$ cat config.mk
export PLATFORM = asap7
export DESIGN_NAME = fetch_unit
export DESIGN_NICKNAME = d
export VERILOG_FILES = /design/src/rtl/fetch_unit.sv
export SDC_FILE = /design/constraint.sdc
export NUM_CORES = 1
export LEC_CHECK = 0
export BUFFER_PORTS_ARGS = -buffer_cell BUFx2_ASAP7_75t_R
export CORE_MARGIN = 1
export CORE_UTILIZATION = 50
export CORNER = WC
export DETAILED_ROUTE_END_ITERATION = 10
export PLACE_DENSITY = 0.89
export SYNTH_ARGS = -nofsm -noshare
export SYNTH_HDL_FRONTEND = slang
export SYNTH_SLANG_ARGS = --single-unit
export TNS_END_PERCENT = 10
$ cat constraint.sdc
# times in ps, capacitances in fF
create_clock -name clk -period 560 [get_ports clk]
set_input_delay 28 -clock clk [delete_from_list [all_inputs] [get_ports clk]]
set_output_delay 28 -clock clk [all_outputs]
set_load 2 [all_outputs]
$ cat src/rtl/fetch_unit.sv
// Instruction-fetch stage: drives the PC into a combinational instruction
// memory and registers the returned word with its PC into the IF/ID register.
//
// Ports:
//   clk, rst_n             clock, asynchronous active-low reset
//   stall                  downstream not ready; hold PC and IF/ID
//   redirect_valid/_target taken branch/jump from execute (wins over stall)
//   pc_out                 PC register, memory read address
//   instr_in               memory read data for pc_out (same cycle)
//   if_valid/if_instr/if_pc  IF/ID register
//   halted                 fetch stopped on a HALT instruction
//   fetch_count            saturating count of issued instructions
module fetch_unit #(
   parameter logic [7:0]  RESET_PC    = 8'd0,
   parameter logic [4:0]  HALT_OPCODE = 5'b11111,
   parameter int unsigned CNT_W       = 16
) (
   input  logic             clk,
   input  logic             rst_n,
   input  logic             stall,
   input  logic             redirect_valid,
   input  logic [7:0]       redirect_target,
   output logic [7:0]       pc_out,
   input  logic [18:0]      instr_in,
   output logic             if_valid,
   output logic [18:0]      if_instr,
   output logic [7:0]       if_pc,
   output logic             halted,
   output logic [CNT_W-1:0] fetch_count
);

   typedef enum logic {
      S_RUN,
      S_HALTED
   } state_e;

   state_e state_q, state_d;

   logic [7:0]       pc_q, pc_d;
   logic             vld_q, vld_d;
   logic [18:0]      instr_q, instr_d;
   logic [7:0]       ifpc_q, ifpc_d;
   logic [CNT_W-1:0] cnt_q, cnt_d;

   logic is_halt;
   logic run;
   logic do_redir;
   logic do_fetch;

   assign is_halt  = (instr_in[18:14] == HALT_OPCODE);
   assign run      = (state_q == S_RUN);
   assign do_redir = run && redirect_valid;
   assign do_fetch = run && !redirect_valid && !stall;

   // State register
   always_ff @(posedge clk or negedge rst_n) begin
      if (!rst_n) begin
         state_q <= S_RUN;
      end else begin
         state_q <= state_d;
      end
   end

   // Next-state logic: a HALT only counts when it is actually issued,
   // so a redirect or stall in the same cycle leaves us in RUN.
   always_comb begin
      state_d = state_q;
      if (do_fetch && is_halt) begin
         state_d = S_HALTED;
      end
   end

   // Output logic
   always_comb begin
      halted = (state_q == S_HALTED);
   end

   // Datapath next-state
   always_comb begin
      pc_d    = pc_q;
      vld_d   = vld_q;
      instr_d = instr_q;
      ifpc_d  = ifpc_q;
      cnt_d   = cnt_q;
      unique case (1'b1)
         !run: begin
            // HALT stays presented until the consumer accepts it once
            if (!stall) begin
               vld_d = 1'b0;
            end
         end
         do_redir: begin
            pc_d  = redirect_target;
            vld_d = 1'b0;
         end
         do_fetch: begin
            instr_d = instr_in;
            ifpc_d  = pc_q;
            vld_d   = 1'b1;
            if (!(&cnt_q)) begin
               cnt_d = cnt_q + CNT_W'(1);
            end
            if (!is_halt) begin
               pc_d = pc_q + 8'd1;
            end
         end
         default: begin
         end
      endcase
   end

   always_ff @(posedge clk or negedge rst_n) begin
      if (!rst_n) begin
         pc_q    <= RESET_PC;
         vld_q   <= 1'b0;
         instr_q <= 19'd0;
         ifpc_q  <= 8'd0;
         cnt_q   <= '0;
      end else begin
         pc_q    <= pc_d;
         vld_q   <= vld_d;
         instr_q <= instr_d;
         ifpc_q  <= ifpc_d;
         cnt_q   <= cnt_d;
      end
   end

   assign pc_out      = pc_q;
   assign if_valid    = vld_q;
   assign if_instr    = instr_q;
   assign if_pc       = ifpc_q;
   assign fetch_count = cnt_q;

endmodule

==> results.cfg, run 1 <==
[status]
outcome = finished clean

[cts]
path_clk_slew_ps = 73
clk_root_buffer_cell = BUFx2_ASAP7_75t_R
ctsLongestPathBuffers = 2
number_of_buffers_created_by_cts = 5
ctsHtreeMaxLevel = 2
cts.repair_timing.setup_buffer_count = 0
clock_sinks = 53
cts_tree = done
worstSkewPairLatency_ps = 88

[sta]
rsz0062_at_grt = false
setup_violations = 0
fin_worst_skew_ps = 9.590
maxSlewViolCount = 0
maxClockFrequency_mhz = 2254
hold_viol_final = 0
timing.max_slew.rel_slack_pct = 17.94
final_sum_of_negative_setup_slack_ps = 0
finalCritPeriodShare_pct = 79.23
layout_min_cycle_time_ps = 443.7
worst_pin_slew_ps = 262.6

[synth]
mappedNetlistArea_sq_um = 39.41
synthCells = 272
yosysSeqAreaShare_pct = 50.98
netlist-cell-type-count = 33
synthFlopType = DFFASRHQNx1_ASAP7_75t_R
synthesis.area_per_instance_sq_um = 0.1449
asyncSetResetFlopFracSynth_pct = 100.0
yosys_register_bits = 53
synthesis.yosys.warnings = 1

[die]
floorplan.die.height_microns = 10.88
top_level_port_count = 84
fp_rows = 32
placeableCoreArea_sq_um = 76.05
dieArea_sq_um = 118.3
initial_core_util_pct = 51.82
floorplan.die.width_microns = 10.88

[power]
p_per_area_nw_per_um2 = 5646
worst_ir_drop_vdd_mv = 1.859
report.power.total_mw = 0.3020
power_leakage_nw = 479.2

[worst_setup_path]
critical_path.startpoint_type = flop
endpoint_kind = flop
worstPathRequired_ps = 624
critical_path_arrival_ps = 508
critPathKind = reg -> reg
critical_path.max_fanout = 35
reg2reg_setup_slack_ps = 116

[finish]
layout_commonest_cell = BUFx2_ASAP7_75t_R
design.final.nets = 487
layout.cells.most_common_list = BUFx2_ASAP7_75t_R, INVx1_ASAP7_75t_R, DFFASRHQNx1_ASAP7_75t_R, TIEHIx1_ASAP7_75t_R
sequential_cell_area_sq_um = 20.09
multiInputGateArea_sq_um = 15.64
num_antenna_cells = 0
nFillCells = 385
post_route_cells_drive_above_1_share_pct = 42.01
flow.area_growth_from_synthesis_pct = 35.70

[route]
vias = 3264
dr_iter_0_viols = 102
drt_pre_antenna_iters = 3
drt.antenna.violating_nets = 0
average_detailed_routed_wire_length_per_instance_microns = 1.718
drc = 0
wire_length_after_detailed_routing_microns = 895
vias_per_cell = 6.265

[place]
gp_weighted_congestion = 0.5397
portBuffers = 83
detailed_placement_hpwl_microns = 622.1

[job]
drv.max_cap_violation_count = 0

[global_routing]
grt_overflow_total = 0
grt_pass1_vias = 3095
grt_start_max_net_pins = 40
first_pass_grt_wire_length_microns = 1436
grt_util_all_layers_pct = 9.124

[worst_hold_path]
hold_path_class = in -> reg
what timing repair did:
item / in CTS / in global routing
hold buffers: 48 / 4
endpoints found under the hold margin: 67 / 4
resized for setup: 0 / 0
endpoints found under the setup margin: 0 / 0
metrics by stage:
stage / util [%] / instances / hold WS (ps) / setup slack [ps] / cell area [sq um]
floorplan: - / 324 / -0.2478 / 170.9 / 41.68
global placement: 64.23 / 461 / 64.81 / 134.7 / 48.84
detailed placement: 64.23 / 461 / 66.90 / 130.4 / 48.84
CTS: 69.94 / 517 / 0.7975 / 119.1 / 53.19
global route: 70.32 / 521 / 0.7824 / 104.5 / 53.48
finish: 70.32 / 521 / 3.601 / 116.3 / 53.48
logic make-up (layout without fill, tap and decap cells):
group,Yosys count,after routing,synth area share [%]
simple gates,70,70,16.39
buf+inv,70,203,9.212
compound gates,65,65,17.98
flops,53,53,50.98
xor+xnor,13,13,5.327
other cells,1,53,0.1110
per-layer routing:
metal	wire (microns)	vias to the layer above	track usage, %
M6	0	0	0
M2	297	1755	19.14
M3	458	240	19.01
M7	0	-	0
M4	96	47	3.109
M1	-	1222	-
M5	42	0	3.299
power by group:
group	switching [mW]	internal [mW]	total (mW)	leakage, nW
Sequential	0.0198	0.110	0.130	131
Clock	0.0281	0.0189	0.0470	14.0
Combinational	0.0630	0.0613	0.125	334
cell usage after synthesis, types with 2 or more instances:
| master | number | area, sq um |
|---|---|---|
| INVx1_ASAP7_75t_R | 54 | 2.362 |
| DFFASRHQNx1_ASAP7_75t_R | 53 | 20.09 |
| AND3x1_ASAP7_75t_R | 24 | 2.100 |
| AO21x1_ASAP7_75t_R | 24 | 2.100 |
| OR3x1_ASAP7_75t_R | 19 | 1.662 |
| BUFx2_ASAP7_75t_R | 13 | 0.9477 |
| XNOR2x2_ASAP7_75t_R | 12 | 1.925 |
| OA21x2_ASAP7_75t_R | 11 | 1.123 |
| OA211x2_ASAP7_75t_R | 8 | 0.9331 |
| NOR2x1_ASAP7_75t_R | 7 | 0.6124 |
| AOI21x1_ASAP7_75t_R | 6 | 0.6998 |
| OR4x1_ASAP7_75t_R | 6 | 0.6124 |
| OA22x2_ASAP7_75t_R | 4 | 0.5832 |
| AO32x1_ASAP7_75t_R | 3 | 0.3499 |
| OR2x2_ASAP7_75t_R | 3 | 0.2624 |
| AND4x1_ASAP7_75t_R | 2 | 0.2041 |
| AOI211x1_ASAP7_75t_R | 2 | 0.3499 |
| AOI22x1_ASAP7_75t_R | 2 | 0.2916 |
| OAI21x1_ASAP7_75t_R | 2 | 0.2333 |
| OAI22x1_ASAP7_75t_R | 2 | 0.2916 |
| OR4x2_ASAP7_75t_R | 2 | 0.2333 |
| OR5x1_ASAP7_75t_R | 2 | 0.2333 |
critical path, stage by stage (launching register included):
cell	delay, ps
DFFASRHQNx1_ASAP7_75t_R	133
BUFx3_ASAP7_75t_R	84
AND2x2_ASAP7_75t_R	80
OA211x2_ASAP7_75t_R	75
XNOR2x2_ASAP7_75t_R	46
final timing paths:
path	cells past startpoint	end	from
setup / recovery	4	fetch_count[5]	halted
hold / removal	5	pc_out[3]	redirect_target[3]
setup reg to reg	4	fetch_count[5]	halted
hold reg to reg	1	if_pc[7]	if_pc[7]
max in group asynchronous	3	if_pc[6]	rst_n
min in group asynchronous	2	if_pc[2]	rst_n
layout make-up:
type	instances	share of cell area, %
Multi-Input combinational cell	148	29.25
Tap cell	64	3.490
Inverter	55	4.635
Sequential cell	53	37.57
Timing Repair Buffer	140	19.14
Clock buffer	7	1.390
Tie cell	53	4.335
Clock inverter	1	0.1908
state kept, by name, indices dropped and copies added (netlist names):
name,count
halted,1
fetch_count,16
if_pc,8
pc_out,8
if_valid,1
if_instr,19
Power figures use the tool's default switching activity.
==> run 2: changes to the inputs <==
--- a/config.mk
+++ b/config.mk
@@ -7,7 +7,7 @@
 export LEC_CHECK = 0
 export BUFFER_PORTS_ARGS = -buffer_cell BUFx2_ASAP7_75t_R
 export CORE_MARGIN = 1
-export CORE_UTILIZATION = 50
+export CORE_UTILIZATION = 48
 export CORNER = WC
 export DETAILED_ROUTE_END_ITERATION = 10
 export PLACE_DENSITY = 0.89
==> constraint.sdc (replaced) <==
# times in ps, capacitances in fF
create_clock -name clk -period 390 [get_ports clk]
set_input_delay 19.5 -clock clk [delete_from_list [all_inputs] [get_ports clk]]
set_output_delay 19.5 -clock clk [all_outputs]
set_load 2 [all_outputs]
==> results.cfg, run 2 (synthesis gave the netlist of run 1 again) <==
[global_routing]
grt_util_all_layers_pct = 9.685
grt_start_max_net_pins = 30
grt_pass1_vias = 3222
grt_overflow_total = 0
first_pass_grt_wire_length_microns = 1546

[worst_setup_path]
worstPathRequired_ps = 453
critical_path.startpoint_type = flop
critical_path_arrival_ps = 451
critical_path.max_fanout = 7
critical_path.slowest_cell = DFFASRHQNx1_ASAP7_75t_R
endpoint_kind = flop
max_stage_delay_ps = 109
critPathKind = reg -> reg
critical_path.cell_chain = OR4x1, OR2x4, OA211x2, XNOR2x2

[route]
drc = 0
dr_iter_0_viols = 84
drt.antenna.violating_nets = 0
vias = 3424
drt-m2-wl_microns = 320
dr_wl_m3_microns = 484
drt_pre_antenna_iters = 4
detail_route_m4_wl_microns = 101
average_detailed_routed_wire_length_per_instance_microns = 1.703
vias_per_cell = 6.136
wire_length_after_detailed_routing_microns = 950

[die]
floorplan.die.height_microns = 11.06
initial_core_util_pct = 49.05
fp_rows = 33
floorplan.die.width_microns = 11.06
placeableCoreArea_sq_um = 80.35
top_level_port_count = 84
dieArea_sq_um = 122.3

[place]
gp_weighted_congestion = 0.5557
dpl.cell_count = 487
detailed_placement_hpwl_microns = 661.3
detailedPlace.worstSlack_ps = 8.031
portBuffers = 83

[finish]
post_route_cells_drive_above_1_share_pct = 46.14
flow.area_growth_from_synthesis_pct = 42.43
num_antenna_cells = 0
layout.cells.non_filler = 558
layout_commonest_cell = BUFx2_ASAP7_75t_R
design.final.nets = 522
finalCoreUtilization_pct = 69.86
largest_register_ff_count = 19
layout.cells.most_common_list = BUFx2_ASAP7_75t_R, INVx1_ASAP7_75t_R, DFFASRHQNx1_ASAP7_75t_R, TIEHIx1_ASAP7_75t_R

[sta]
setup_slack_ps = 2.755
hold_slack_ps = 9.519
hold_viol_final = 0
rsz0062_at_grt = true
maxClockFrequency_mhz = 2582
worst_pin_slew_ps = 195.6
layout_min_cycle_time_ps = 387.2
maxSlewViolCount = 0
fin_worst_skew_ps = 11.25
timing.max_slew.rel_slack_pct = 38.88
finalCritPeriodShare_pct = 99.29
setup_violations = 0

[cts]
path_clk_slew_ps = 78
clk_root_buffer_cell = BUFx2_ASAP7_75t_R
ctsLongestPathBuffers = 2
number_of_buffers_created_by_cts = 5
clock_sinks = 53
cts_tree = done
ctsHtreeMaxLevel = 2
worstSkewPairLatency_ps = 90

[status]
outcome = finished clean

[worst_hold_path]
hold_path_class = in -> reg

[power]
worst_ir_drop_vdd_mv = 3.411
power_leakage_nw = 521.6
p_per_area_nw_per_um2 = 7916

[job]
drv.max_cap_violation_count = 0
[run 2: cell types whose count changed in the layout (fill, tap and decap cells not counted)]
cell and change:
BUFx2_ASAP7_75t_R +29, INVx4_ASAP7_75t_R +1, INVx3_ASAP7_75t_R +1, BUFx3_ASAP7_75t_R +3, BUFx10_ASAP7_75t_R -1, BUFx8_ASAP7_75t_R -1
BUFx6f_ASAP7_75t_R +3
[run 2: metal layers]
metal  vias to the layer above  part of all wire [%]  track usage [%]
M7                           -                     0                0
M6                           0                     0                0
M5                           0                   4.5            3.003
M4                          55                    11            3.219
M3                         275                    51            20.50
M2                        1802                    34            20.61
M1                        1292                     -                -
[run 2: final timing paths]
kind,depth (start not counted),slack (ps),end,from
setup / recovery,4,3,fetch_count[5],fetch_count[1]
hold / removal,4,10,pc_out[2],redirect_target[2]
setup reg to reg,4,3,fetch_count[5],fetch_count[1]
hold reg to reg,1,82,if_pc[6],if_pc[6]
max in group asynchronous,5,275,fetch_count[2],rst_n
min in group asynchronous,5,13,pc_out[5],rst_n
[run 2: final cells by class]
cell class / instances / area [sq um]
clock buffer: 5 / 0.3645
clock inverter: 3 / 0.2624
fill: 437 / 24.22
inverter: 55 / 2.479
multi-input combinational: 148 / 15.64
sequential: 53 / 20.09
tap: 66 / 1.925
tie: 53 / 2.318
timing repair buffer: 175 / 13.05
[run 2: critical path, delay by kind of cell, from the launching register on]
kind / cells / cell delay (ps)
flip-flops: 1 / 109
XOR/XNOR: 1 / 46
AO/OA/AOI/OAI: 1 / 58
AND/OR/NAND/NOR: 2 / 148
[run 2: what timing repair did]
item | in CTS | in global routing
gates cloned | 0 | 0
endpoints found under the setup margin | 3 | 10
hold endpoints to repair | 58 | 4
hold buffers | 58 | 4
pin swaps | 0 | 1
setup buffers | 1 | 0
resized for setup | 0 | 4
[run 2: per-stage QoR]
step | setup TNS, ps | instance area [sq um] | total power, mW
global placement | 0 | 50.81 | 0.3774
global route | -7.087 | 56.13 | 0.4613
finish | 0 | 56.13 | 0.4444
detailed placement | 0 | 50.81 | 0.3809
CTS | 0 | 55.74 | 0.4432
floorplan | 0 | 41.68 | 0.3064
[run 2: power breakdown]
group	internal, mW	leakage (nW)	switching [mW]	total (mW)
clock network	0.0142	8.96	0.0422	0.0563
registers	0.158	131	0.0182	0.177
logic	0.104	381	0.107	0.211
total	0.277	522	0.167	0.444
